### src/rtl/uart_tx_arb.sv
// uart_tx_arb: arbitrates four byte-stream requesters onto a single uart_tx.
// A requester that presents a byte with req_last=0 locks the arbiter so that
// its whole packet goes out before anyone else is granted.
//
// Ports:
//   clk       system clock, rising edge
//   rst       synchronous active-high reset
//   req_vld   per-requester byte valid (bit i = requester i)
//   req_data  requester i byte in bits [8i+7:8i]
//   req_last  bit i high = byte i ends requester i's packet
//   req_ack   one-hot one-cycle accept pulse
//   owner     index of the most recently granted requester
//   busy      high whenever the FSM is not idle
//   tx_start  one-cycle start pulse to uart_tx
//   tx_data   byte to uart_tx, held until the next accept
//   tx_rdy    uart_tx idle/ready
//
// Build option: define UART_TX_ARB_RR_EN for round-robin selection among
// unlocked requesters; otherwise selection is fixed priority (lowest wins).

module uart_tx_arb (
  input  logic        clk,
  input  logic        rst,
  input  logic [3:0]  req_vld,
  input  logic [31:0] req_data,
  input  logic [3:0]  req_last,
  output logic [3:0]  req_ack,
  output logic [1:0]  owner,
  output logic        busy,
  output logic        tx_start,
  output logic [7:0]  tx_data,
  input  logic        tx_rdy
);

  typedef enum logic [1:0] {StIdle, StWaitBusy, StWaitDone} state_e;

  state_e      state_q;
  logic        lock_q;
  logic [3:0]  req_ack_q;
  logic [1:0]  owner_q;
  logic        busy_q;
  logic        tx_start_q;
  logic [7:0]  tx_data_q;
`ifdef UART_TX_ARB_RR_EN
  logic [1:0]  ptr_q;
  logic [1:0]  cand;
`endif

  logic        win_vld;
  logic [1:0]  win_idx;
  logic [7:0]  win_data;
  logic        win_last;

  // Winner selection. While locked only the current owner may be granted.
  always_comb begin
    win_idx = owner_q;
    win_vld = req_vld[owner_q];
`ifdef UART_TX_ARB_RR_EN
    cand    = ptr_q;
`endif
    if (!lock_q) begin
      win_vld = |req_vld;
`ifdef UART_TX_ARB_RR_EN
      win_idx = ptr_q;
      // Scan from the farthest offset down so the nearest one after ptr wins.
      for (int i = 3; i >= 0; i--) begin
        cand = ptr_q + 2'(i);
        if (req_vld[cand]) win_idx = cand;
      end
`else
      for (int i = 3; i >= 0; i--) begin
        if (req_vld[i]) win_idx = 2'(i);
      end
`endif
    end
    win_data = req_data[{win_idx, 3'b000} +: 8];
    win_last = req_last[win_idx];
  end

  always_ff @(posedge clk) begin
    if (rst) begin
      state_q    <= StIdle;
      lock_q     <= 1'b0;
      req_ack_q  <= 4'b0000;
      owner_q    <= 2'd0;
      busy_q     <= 1'b0;
      tx_start_q <= 1'b0;
      tx_data_q  <= 8'h00;
`ifdef UART_TX_ARB_RR_EN
      ptr_q      <= 2'd0;
`endif
    end else begin
      tx_start_q <= 1'b0;
      req_ack_q  <= 4'b0000;
      case (state_q)
        StIdle: begin
          if (tx_rdy && win_vld) begin
            tx_start_q <= 1'b1;
            tx_data_q  <= win_data;
            req_ack_q  <= 4'b0001 << win_idx;
            owner_q    <= win_idx;
            lock_q     <= ~win_last;
            busy_q     <= 1'b1;
            state_q    <= StWaitBusy;
`ifdef UART_TX_ARB_RR_EN
            if (win_last) ptr_q <= win_idx + 2'd1;
`endif
          end
        end
        // Wait for uart_tx to report it has picked up the byte.
        StWaitBusy: begin
          if (!tx_rdy) state_q <= StWaitDone;
        end
        StWaitDone: begin
          if (tx_rdy) begin
            state_q <= StIdle;
            busy_q  <= 1'b0;
          end
        end
        default: begin
          state_q <= StIdle;
          busy_q  <= 1'b0;
        end
      endcase
    end
  end

  assign req_ack  = req_ack_q;
  assign owner    = owner_q;
  assign busy     = busy_q;
  assign tx_start = tx_start_q;
  assign tx_data  = tx_data_q;

endmodule
### config.mk
export PLATFORM = asap7
export DESIGN_NAME = uart_tx_arb
export DESIGN_NICKNAME = d
export VERILOG_FILES = /design/src/rtl/uart_tx_arb.sv
export SDC_FILE = /design/constraint.sdc
export NUM_CORES = 1
export LEC_CHECK = 0
export ABC_AREA = 0
export BUFFER_PORTS_ARGS = -buffer_cell BUFx3_ASAP7_75t_R
export CAP_MARGIN = 20
export CORE_MARGIN = 1
export CORE_UTILIZATION = 45
export CORNER = TC
export CTS_CLUSTER_DIAMETER = 5
export DETAILED_ROUTE_END_ITERATION = 10
export PLACE_DENSITY_LB_ADDON = 0.1
export SLEW_MARGIN = 20
export SYNTH_ARGS = -nofsm -noshare
export SYNTH_HDL_FRONTEND = slang
export SYNTH_SLANG_ARGS = --single-unit
### constraint.sdc
# times in ps, capacitances in fF
create_clock -name clk -period 420 [get_ports clk]
set_input_delay 63 -clock clk [delete_from_list [all_inputs] [get_ports clk]]
set_output_delay 63 -clock clk [all_outputs]
set_load 5 [all_outputs]
==> impl_metrics.csv, run 1 <==
group,metric,value,unit
run_status,status,"finished clean",
setup_path,startpoint_type,"flip-flop",
global_routing,grt-ovfl-total,0,
global_routing,grt_pass1_vias,1475,
drt,antenna_left,0,
setup_path,r2r_cells,6,
drt,vias,1429,
setup_path,crit_family,"simple AND/OR/NAND/NOR gates",
clocking,clkLatencyLatePin,47,ps
setup_path,slowest_stage,"DFFHQNx1",
sta,rsz0062_at_grt,"false",
synth,synth_area_per_cell,0.124,um2
placement,post_dp_cell_area,22.5,um2
synth,synth-seq-cells,19,
drt,drc,0,
clocking,cts.sinks,19,
power_and_ir_drop,leakagePower,0.0207,uW
final_layout,antennaDiodeCount,0,
drt,wl,396,um
power_and_ir_drop,cellPowerDensity,6950,mW/mm2
clocking,clkTransAtPathRegs,36,ps
placement,port_buffers,58,
die,io_pins,59,
die,die_x,8.16,um
die,fp.coreArea,36.2,um2
placement,dp_hpwl,311,um
job,maxCapViolations,0,
sta,max_freq,3180,MHz
synth,post_synth_num_cell_types,31,
setup_path,crit_chain,"OR2x2 > AO211x2 > OA211x2 > AND4x2 > NOR2x1 > AO32x2",
synth,synth.area.top_cells,"DFFHQNx1 (32%), AND2x2 (14%), AO221x1 (7.7%)",
setup_path,slowest_delay,97,ps
setup_path,cp.depth,6,
setup_path,crit_type,"reg2reg",
setup_path,cp_num_buf_inv,0,
sta,maxSlewViolCount,0,
synth,async_flop_share,0,%
clocking,cts_tree,"done",
synth,syn_area,17.1,um2
die,die_area,66.5,um2
final_layout,syn_to_final_growth,33.3,%
power_and_ir_drop,total_power,158,uW
sta,setup_violations,0,
synth,synth-main-ff-cell,"DFFHQNx1",
final_layout,nets,235,
sta,setup_ws,106,ps
drt,m2_length,141,um
final_layout,drive_gt1_share,58.1,%
sta,fin_worst_skew,4.87,ps
setup_path,worst-r2r-setup-slack,106,ps
synth,ys_warn_count,1,
clocking,cts-buffers-inserted,3,
drt,m4WireLength,37,um
setup_path,rr_startpoint,"lock_q",
power_and_ir_drop,peakVddDrop,1900,uV
clocking,cts-root-buf,"BUFx2",
setup_path,cp_max_fo,11,
drt,firstDrtPassIters,3,
drt,wl_per_cell,1.69,um
global_routing,grt_util_all_layers,7.49,%
synth,ys_top_cells_by_count,"AND2x2 (28), INVx1 (20), DFFHQNx1 (19)",
sta,holdWs,31.5,ps
synth,synth_top_area_cell,"DFFHQNx1",
setup_path,rr_endpoint,"tx_data[1]",
placement,dpl_worst_slack,113,ps
clocking,cts_setup_buffers,0,
global_routing,grt_pass1_wl,633,um
sta,finalHoldViolCount,0,
sta,fin_setup_tns,0,ps
sta,tightest_slew,131,ps
sta,min_period,314,ps
die,die_y,8.16,um
synth,synth_top_area_share,32.5,%
setup_path,cp-endpoint,"tx_data[1]",
die,num_rows,22,
placement,gp_congestion,0.490,
synth,synthCells,138,
drt,drtIter0Drc,38,
synth,yosysMostFrequentCell,"AND2x2",
synth,syn-num-nets,181,
clocking,ctsHoldBuffers,0,
die,initial_core_util,47.1,%
setup_path,cp-end-kind,"flip-flop",
global_routing,grt_max_degree,20,
sta,slew_headroom,59.0,%
clocking,clk_path_buf_depth,2,
setup_path,worstPathArrival,359,ps
drt,wl_m3,181,um
setup_path,crit_required,464,ps
setup_path,startpoint,"lock_q",
sta,min_period_over_period,74.8,%
synth,synth_seq_area_share,32.5,%
clocking,cts.htree.levels,1,
min_path,min_path_type,"in2reg",
min_path,worstHoldStart,"rst",
final_layout,final_area,22.7,um2
clocking,ctsResizeCount,0,
drt,via_per_inst,6.08,
[layout make-up]
type / instances / area (um2)
fill: 202 / 13.5
multi-input combinational: 88 / 9.54
sequential: 19 / 5.54
timing repair buffer: 58 / 5.07
tap: 44 / 1.28
inverter: 22 / 1.02
clock buffer: 4 / 0.292
[through the flow]
step	utilization, %	cells
finish	62.8	235
global route	62.8	235
CTS	62.8	235
detailed placement	61.9	231
global placement	61.9	231
floorplan	-	138
[how the worst min path moves through the flow]
stage | end | cells after the start
2_1_floorplan | state_q[1] | 2
3_3_place_gp | tx_data[0] | 2
3_5_place_dp | tx_data[0] | 2
4_1_cts | state_q[1] | 3
5_1_grt | state_q[1] | 3
6_report | state_q[1] | 3
[routing by layer]
layer	vias up	track usage, %	share of wire, %
M1	586	-	-
M6	0	0	0
M5	0	4.48	8.8
M4	39	3.10	9.3
M2	714	14.4	36
M7	-	0	0
M3	90	14.9	46
[kinds of logic (layout without fill, tap and decap cells)]
group	Yosys count	count (layout)	synth area share, %
AOI/OAI and AO/OA	37	37	27.1
and+or+nand+nor	50	50	27.9
xor gates and xnor gates	1	1	0.940
DFF	19	19	32.5
buffers and inverters	31	84	11.6
[registers in the layout, indices dropped and copies added, names as in the netlist]
name / flops
busy: 1
req_ack: 4
state_q: 2
owner: 2
tx_data: 8
tx_start: 1
lock_q: 1
[worst min-delay path: cells and delay by family]
family	cells	cell delay [ps]
AND/OR/NAND/NOR	1	15
buffers and inverters	2	21
[cells in the final DEF, fill, tap and decap left out]
master / n
BUFx3: 58
AND2x2: 28
INVx1: 20
DFFHQNx1: 19
AO221x1: 9
OR3x1: 8
AO21x1: 6
AO32x1: 6
OAI21x1: 4
BUFx2: 4
OA21x2: 3
AO32x2: 3
NAND2x1: 2
OR2x2: 2
AO22x2: 2
AND3x2: 2
AND3x1: 2
AND3x4: 2
INVx2: 1
INVx4: 1
AO211x2: 1
OR5x1: 1
OA211x2: 1
AND4x2: 1
AND2x4: 1
AO22x1: 1
AOI22x1: 1
NOR2x1: 1
XNOR2x2: 1
[power breakdown]
group,total (uW),internal [uW],switching [uW]
logic,66.9,34.7,32.2
registers,64.5,61.0,3.41
clock network,26.8,9.74,17.0
total,158,106,52.6
No activity file was read; power rests on OpenSTA's default activity.
==> inputs of run 2 (changes only) <==
Settings changed: ABC_AREA 0 to 1.
Clock period 420 ps to 310 ps, I/O delays scaled along.
==> impl_metrics.csv, run 2 <==
group,metric,value,unit
synth,ys_top_cells_by_count,"OAI21x1 (38), INVx1 (26), AOI21x1 (21)",
drt,wl_per_cell,1.55,um
die,die_y,9.13,um
final_layout,final_common_cell,"BUFx3",
setup_path,crit_type,"reg2reg",
clocking,clkTransAtPathRegs,37,ps
power_and_ir_drop,leakagePower,0.0241,uW
synth,synthCells,179,
die,io_pins,59,
placement,port_buffers,58,
die,die_area,83.3,um2
clocking,clkLatencyLatePin,48,ps
drt,antenna_left,0,
min_path,min_path_type,"in2reg",
drt,wl_m3,219,um
placement,dpl_worst_slack,46.9,ps
drt,drc,0,
sta,fin_worst_skew,4.59,ps
run_status,status,"finished clean",
synth,synth_area_per_cell,0.128,um2
synth,synth_top_area_share,24.2,%
drt,m4WireLength,39,um
synth,synth-main-ff-cell,"DFFHQNx1",
synth,ys_warn_count,1,
final_layout,nets,279,
clocking,ctsHoldBuffers,0,
synth,yosysMostFrequentCell,"OAI21x1",
setup_path,r2r_cells,7,
global_routing,grt_util_all_layers,6.98,%
setup_path,startpoint_type,"flip-flop",
job,maxCapViolations,0,
synth,synth.area.top_cells,"DFFHQNx1 (24%), OAI21x1 (19%), NAND3x1 (13%)",
clocking,cts_tree,"done",
sta,maxSlewViolCount,0,
power_and_ir_drop,peakVddDrop,1810,uV
drt,drtIter0Drc,12,
die,fp.coreArea,49.7,um2
sta,min_period_over_period,86.1,%
sta,setup_ws,43.1,ps
synth,synth_top_area_cell,"DFFHQNx1",
setup_path,cp_max_fo,14,
sta,min_period,267,ps
synth,syn-num-nets,222,
sta,finalHoldViolCount,0,
sta,setup_violations,0,
setup_path,rr_startpoint,"lock_q",
synth,synth-seq-cells,19,
placement,dp_hpwl,370,um
power_and_ir_drop,cellPowerDensity,8750,mW/mm2
clocking,clk_path_buf_depth,2,
drt,m2_length,160,um
global_routing,grt-ovfl-total,0,
final_layout,mostFrequentLayoutCells,"BUFx3 (61), OAI21x1 (38), INVx1 (26)",
global_routing,grt_pass1_vias,1807,
min_path,min_path_cells,2,
placement,gp_congestion,0.537,
setup_path,worstPathArrival,300,ps
sta,tightest_slew,133,ps
final_layout,syn_to_final_growth,25.1,%
clocking,cts-buffers-inserted,3,
synth,synth_seq_area_share,24.2,%
global_routing,grt_max_degree,20,
synth,syn_area,22.9,um2
drt,via_per_inst,5.85,
die,num_rows,26,
sta,fin_setup_tns,0,ps
die,die_x,9.13,um
clocking,cts_setup_buffers,0,
sta,slew_headroom,58.5,%
drt,vias,1680,
global_routing,grt_pass1_wl,778,um
synth,post_synth_num_cell_types,22,
final_layout,largest_reg_flops,8,
setup_path,crit_required,344,ps
drt,wl,444,um
final_layout,fillers,291,
die,initial_core_util,46.0,%
final_layout,drive_gt1_share,33.6,%
drt,firstDrtPassIters,2,
synth,async_flop_share,0,%
setup_path,cp-end-kind,"flip-flop",
setup_path,startpoint,"lock_q",
clocking,cts-root-buf,"BUFx2",
clocking,ctsResizeCount,0,
sta,rsz0062_at_grt,"false",
min_path,worstHoldStart,"rst",
sta,max_freq,3750,MHz
clocking,cts.sinks,19,
final_layout,antennaDiodeCount,0,
clocking,cts.htree.levels,1,
==> run 2: changes by cell type in the layout (fill, tap and decap cells not counted), sizes merged, moves of 11 or more <==
cell / before / now
AND2: 29 / 2
AOI21: 0 / 21
OAI21: 4 / 38
NAND3: 0 / 19
NOR2: 1 / 12
NAND2: 2 / 15
==> run 2: stage by stage <==
stage	instance area, um2	util (%)	hold WS [ps]	instances	power (uW)
6_report	28.6	57.6	2.93	287	250
3_5_place_dp	28.2	56.8	61.2	283	207
4_1_cts	28.6	57.6	2.56	287	252
5_1_grt	28.6	57.6	1.78	287	259
3_3_place_gp	28.2	56.8	60.9	283	205
2_1_floorplan	22.9	-	43.1	179	187
==> run 2: power breakdown <==
part	leakage [uW]	internal (uW)	switching, uW
Sequential	0.00424	81.7	3.48
Combinational	0.0193	42.8	74.7
Clock	0.000512	23.5	24.3
==> run 2: worst paths after layout <==
kind | slack (ps) | end
max | 43 | tx_data[5]
min | 3 | busy
max reg2reg | 43 | tx_data[5]
min reg2reg | 67 | tx_data[7]
==> run 2: routing by layer <==
metal / track usage [%] / share of wire [%] / vias to the layer above
M7: 0 / 0 / -
M6: 0 / 0 / 0
M5: 3.05 / 5.6 / 0
M4: 2.87 / 8.8 / 32
M3: 14.3 / 49 / 91
M2: 13.7 / 36 / 865
M1: - / - / 692
==> run 2: logic make-up after synthesis <==
logic type	count (synthesis)	synth area share (%)
AND/OR/NAND/NOR	55	29.2
flip-flops	19	24.2
buffers and inverters	43	15.2
AO/OA/AOI/OAI	62	31.4
==> run 2: worst max-delay path: stages, from the launching register on <==
cell	delay [ps]
DFFHQNx1	69
INVx4	15
OAI21x1	55
BUFx6f	46
NAND3x1	15
AOI21x1	18
NOR2x1	17
OAI21x1	13
==> run 2: layout make-up <==
| class | instances | area [um2] | share of cell area [%] |
|---|---|---|---|
| Timing Repair Buffer | 63 | 5.63 | 19.7 |
| Sequential cell | 19 | 5.54 | 19.4 |
| Clock buffer | 4 | 0.423 | 1.48 |
| Inverter | 32 | 1.65 | 5.76 |
| Multi-Input combinational cell | 117 | 13.9 | 48.4 |
| Tap cell | 52 | 1.52 | 5.30 |
==> inputs of run 3 (changes only) <==
Settings changed: CELL_PAD_IN_SITES_DETAIL_PLACEMENT set to 1, CELL_PAD_IN_SITES_GLOBAL_PLACEMENT set to 1, CORE_UTILIZATION 45 to 39, PLACE_DENSITY_LB_ADDON 0.1 to 0.15.
==> impl_metrics.csv, run 3 (synthesis results as in run 2) <==
group,metric,value,unit
run_status,status,"finished clean",
setup_path,startpoint_type,"flip-flop",
power_and_ir_drop,cellPowerDensity,8380,mW/mm2
sta,setup_violations,0,
clocking,ctsHoldBuffers,0,
sta,finalHoldViolCount,0,
clocking,cts_setup_buffers,0,
setup_path,startpoint,"owner[0]",
setup_path,worstPathArrival,308,ps
final_layout,syn_to_final_growth,25.4,%
placement,gp_congestion,0.525,
clocking,clkLatencyLatePin,46,ps
drt,vias,1668,
die,io_pins,59,
die,initial_core_util,39.7,%
setup_path,cp-end-kind,"flip-flop",
final_layout,largest_reg_flops,8,
drt,m4WireLength,51,um
setup_path,crit_chain,"INVx5 > NAND2x1 > AND2x2 > OAI21x1 > AOI21x1 > NAND2x1 > OAI21x1",
drt,wl_m3,191,um
drt,via_per_inst,5.71,
sta,max_freq,3620,MHz
drt,m2_length,199,um
global_routing,grt-ovfl-total,0,
clocking,clkTransAtPathRegs,34,ps
global_routing,grt_util_all_layers,6.56,%
placement,port_buffers,58,
min_path,worstHoldStart,"rst",
setup_path,cp_num_buf_inv,1,
power_and_ir_drop,leakagePower,0.0239,uW
global_routing,grt_pass1_wl,768,um
final_layout,stdcell_count,292,
setup_path,rr_startpoint,"owner[0]",
global_routing,gr-usage-m3,11.8,%
min_path,min_path_type,"in2reg",
final_layout,drive_gt1_share,33.9,%
setup_path,crit_type,"reg2reg",
global_routing,grtUsagem2,15.4,%
clocking,cts.htree.levels,1,
final_layout,nets,280,
drt,drtIter0Drc,14,
global_routing,busiest_layer,"M2",
sta,fin_worst_skew,3.04,ps
sta,maxSlewViolCount,0,
drt,drc,0,
die,die_y,9.66,um
setup_path,slowest_delay,86,ps
clocking,cts.sinks,19,
drt,wl_per_cell,1.59,um
drt,antenna_left,0,
placement,dp_cells,288,
global_routing,grt_max_degree,20,
clocking,cts-buffers-inserted,3,
sta,slew_headroom,60.4,%
clocking,clk_path_buf_depth,2,
clocking,ctsResizeCount,0,
setup_path,crit_family,"compound AO/OA/AOI/OAI gates",
setup_path,crit_required,342,ps
setup_path,slowest_stage,"DFFHQNx1",
die,die_x,9.66,um
power_and_ir_drop,peakVddDrop,1880,uV
die,num_rows,28,
sta,fin_setup_tns,0,ps
placement,dp_hpwl,383,um
final_layout,mostFrequentLayoutCells,"BUFx3 (62), OAI21x1 (38), INVx1 (26)",
sta,tightest_slew,127,ps
global_routing,use_m4,2.81,%
global_routing,grt_pass1_vias,1727,
final_layout,antennaDiodeCount,0,
die,die_area,93.2,um2
sta,min_period_over_period,89.1,%
job,maxCapViolations,0,
clocking,cts-root-buf,"BUFx2",
drt,wl,463,um
sta,rsz0062_at_grt,"false",
die,fp.coreArea,57.6,um2
sta,min_period,276,ps
drt,firstDrtPassIters,3,
clocking,cts_tree,"done",
setup_path,cp_max_fo,11,
final_layout,final_common_cell,"BUFx3",
[run 3: changes by cell type in the layout (fill, tap and decap cells not counted), sizes merged]
cell / previous run / this run
BUF: 67 / 68
[run 3: layout make-up]
class / count / area, um2
inverter: 32 / 1.65
multi-input combinational: 117 / 13.9
sequential: 19 / 5.54
fill: 412 / 28.9
timing repair buffer: 64 / 5.72
tap: 56 / 1.63
clock buffer: 4 / 0.292
[run 3: path summary, 6_finish.rpt]
kind              slack, ps         end  depth (start not counted)
setup reg to reg         34  tx_data[7]                          7
hold reg to reg          66  tx_data[5]                          3
setup / recovery         34  tx_data[7]                          7
hold / removal            6        busy                          2
[run 3: stage by stage]
stage / instance area (um2) / worst slack, ps / utilization (%) / hold WS [ps] / total power (uW)
after global placement: 28.4 / 39.1 / 49.3 / 61.3 / 208
after detailed placement: 28.4 / 38.0 / 49.3 / 61.2 / 209
after CTS: 28.7 / 32.3 / 49.8 / 5.55 / 242
final: 28.7 / 33.7 / 49.8 / 5.87 / 240
after floorplan: 22.9 / 61.5 / - / 43.1 / 187
after global routing: 28.7 / 19.4 / 49.8 / 2.61 / 249
[run 3: report_power, final]
| part | total [uW] | leakage [uW] | switching (uW) | internal [uW] |
|---|---|---|---|---|
| sequential | 85.8 | 0.00424 | 4.08 | 81.7 |
| combinational | 118 | 0.0194 | 74.9 | 43.4 |
| clock | 36.2 | 0.000273 | 23.0 | 13.2 |
| total | 240 | 0.0239 | 102 | 138 |
[run 3: routing by layer]
metal | part of all wire [%] | vias to the layer above
M1 | - | 694
M2 | 43 | 867
M3 | 41 | 83
M4 | 11 | 24
M5 | 4.3 | 0
M6 | 0 | 0
M7 | 0 | -
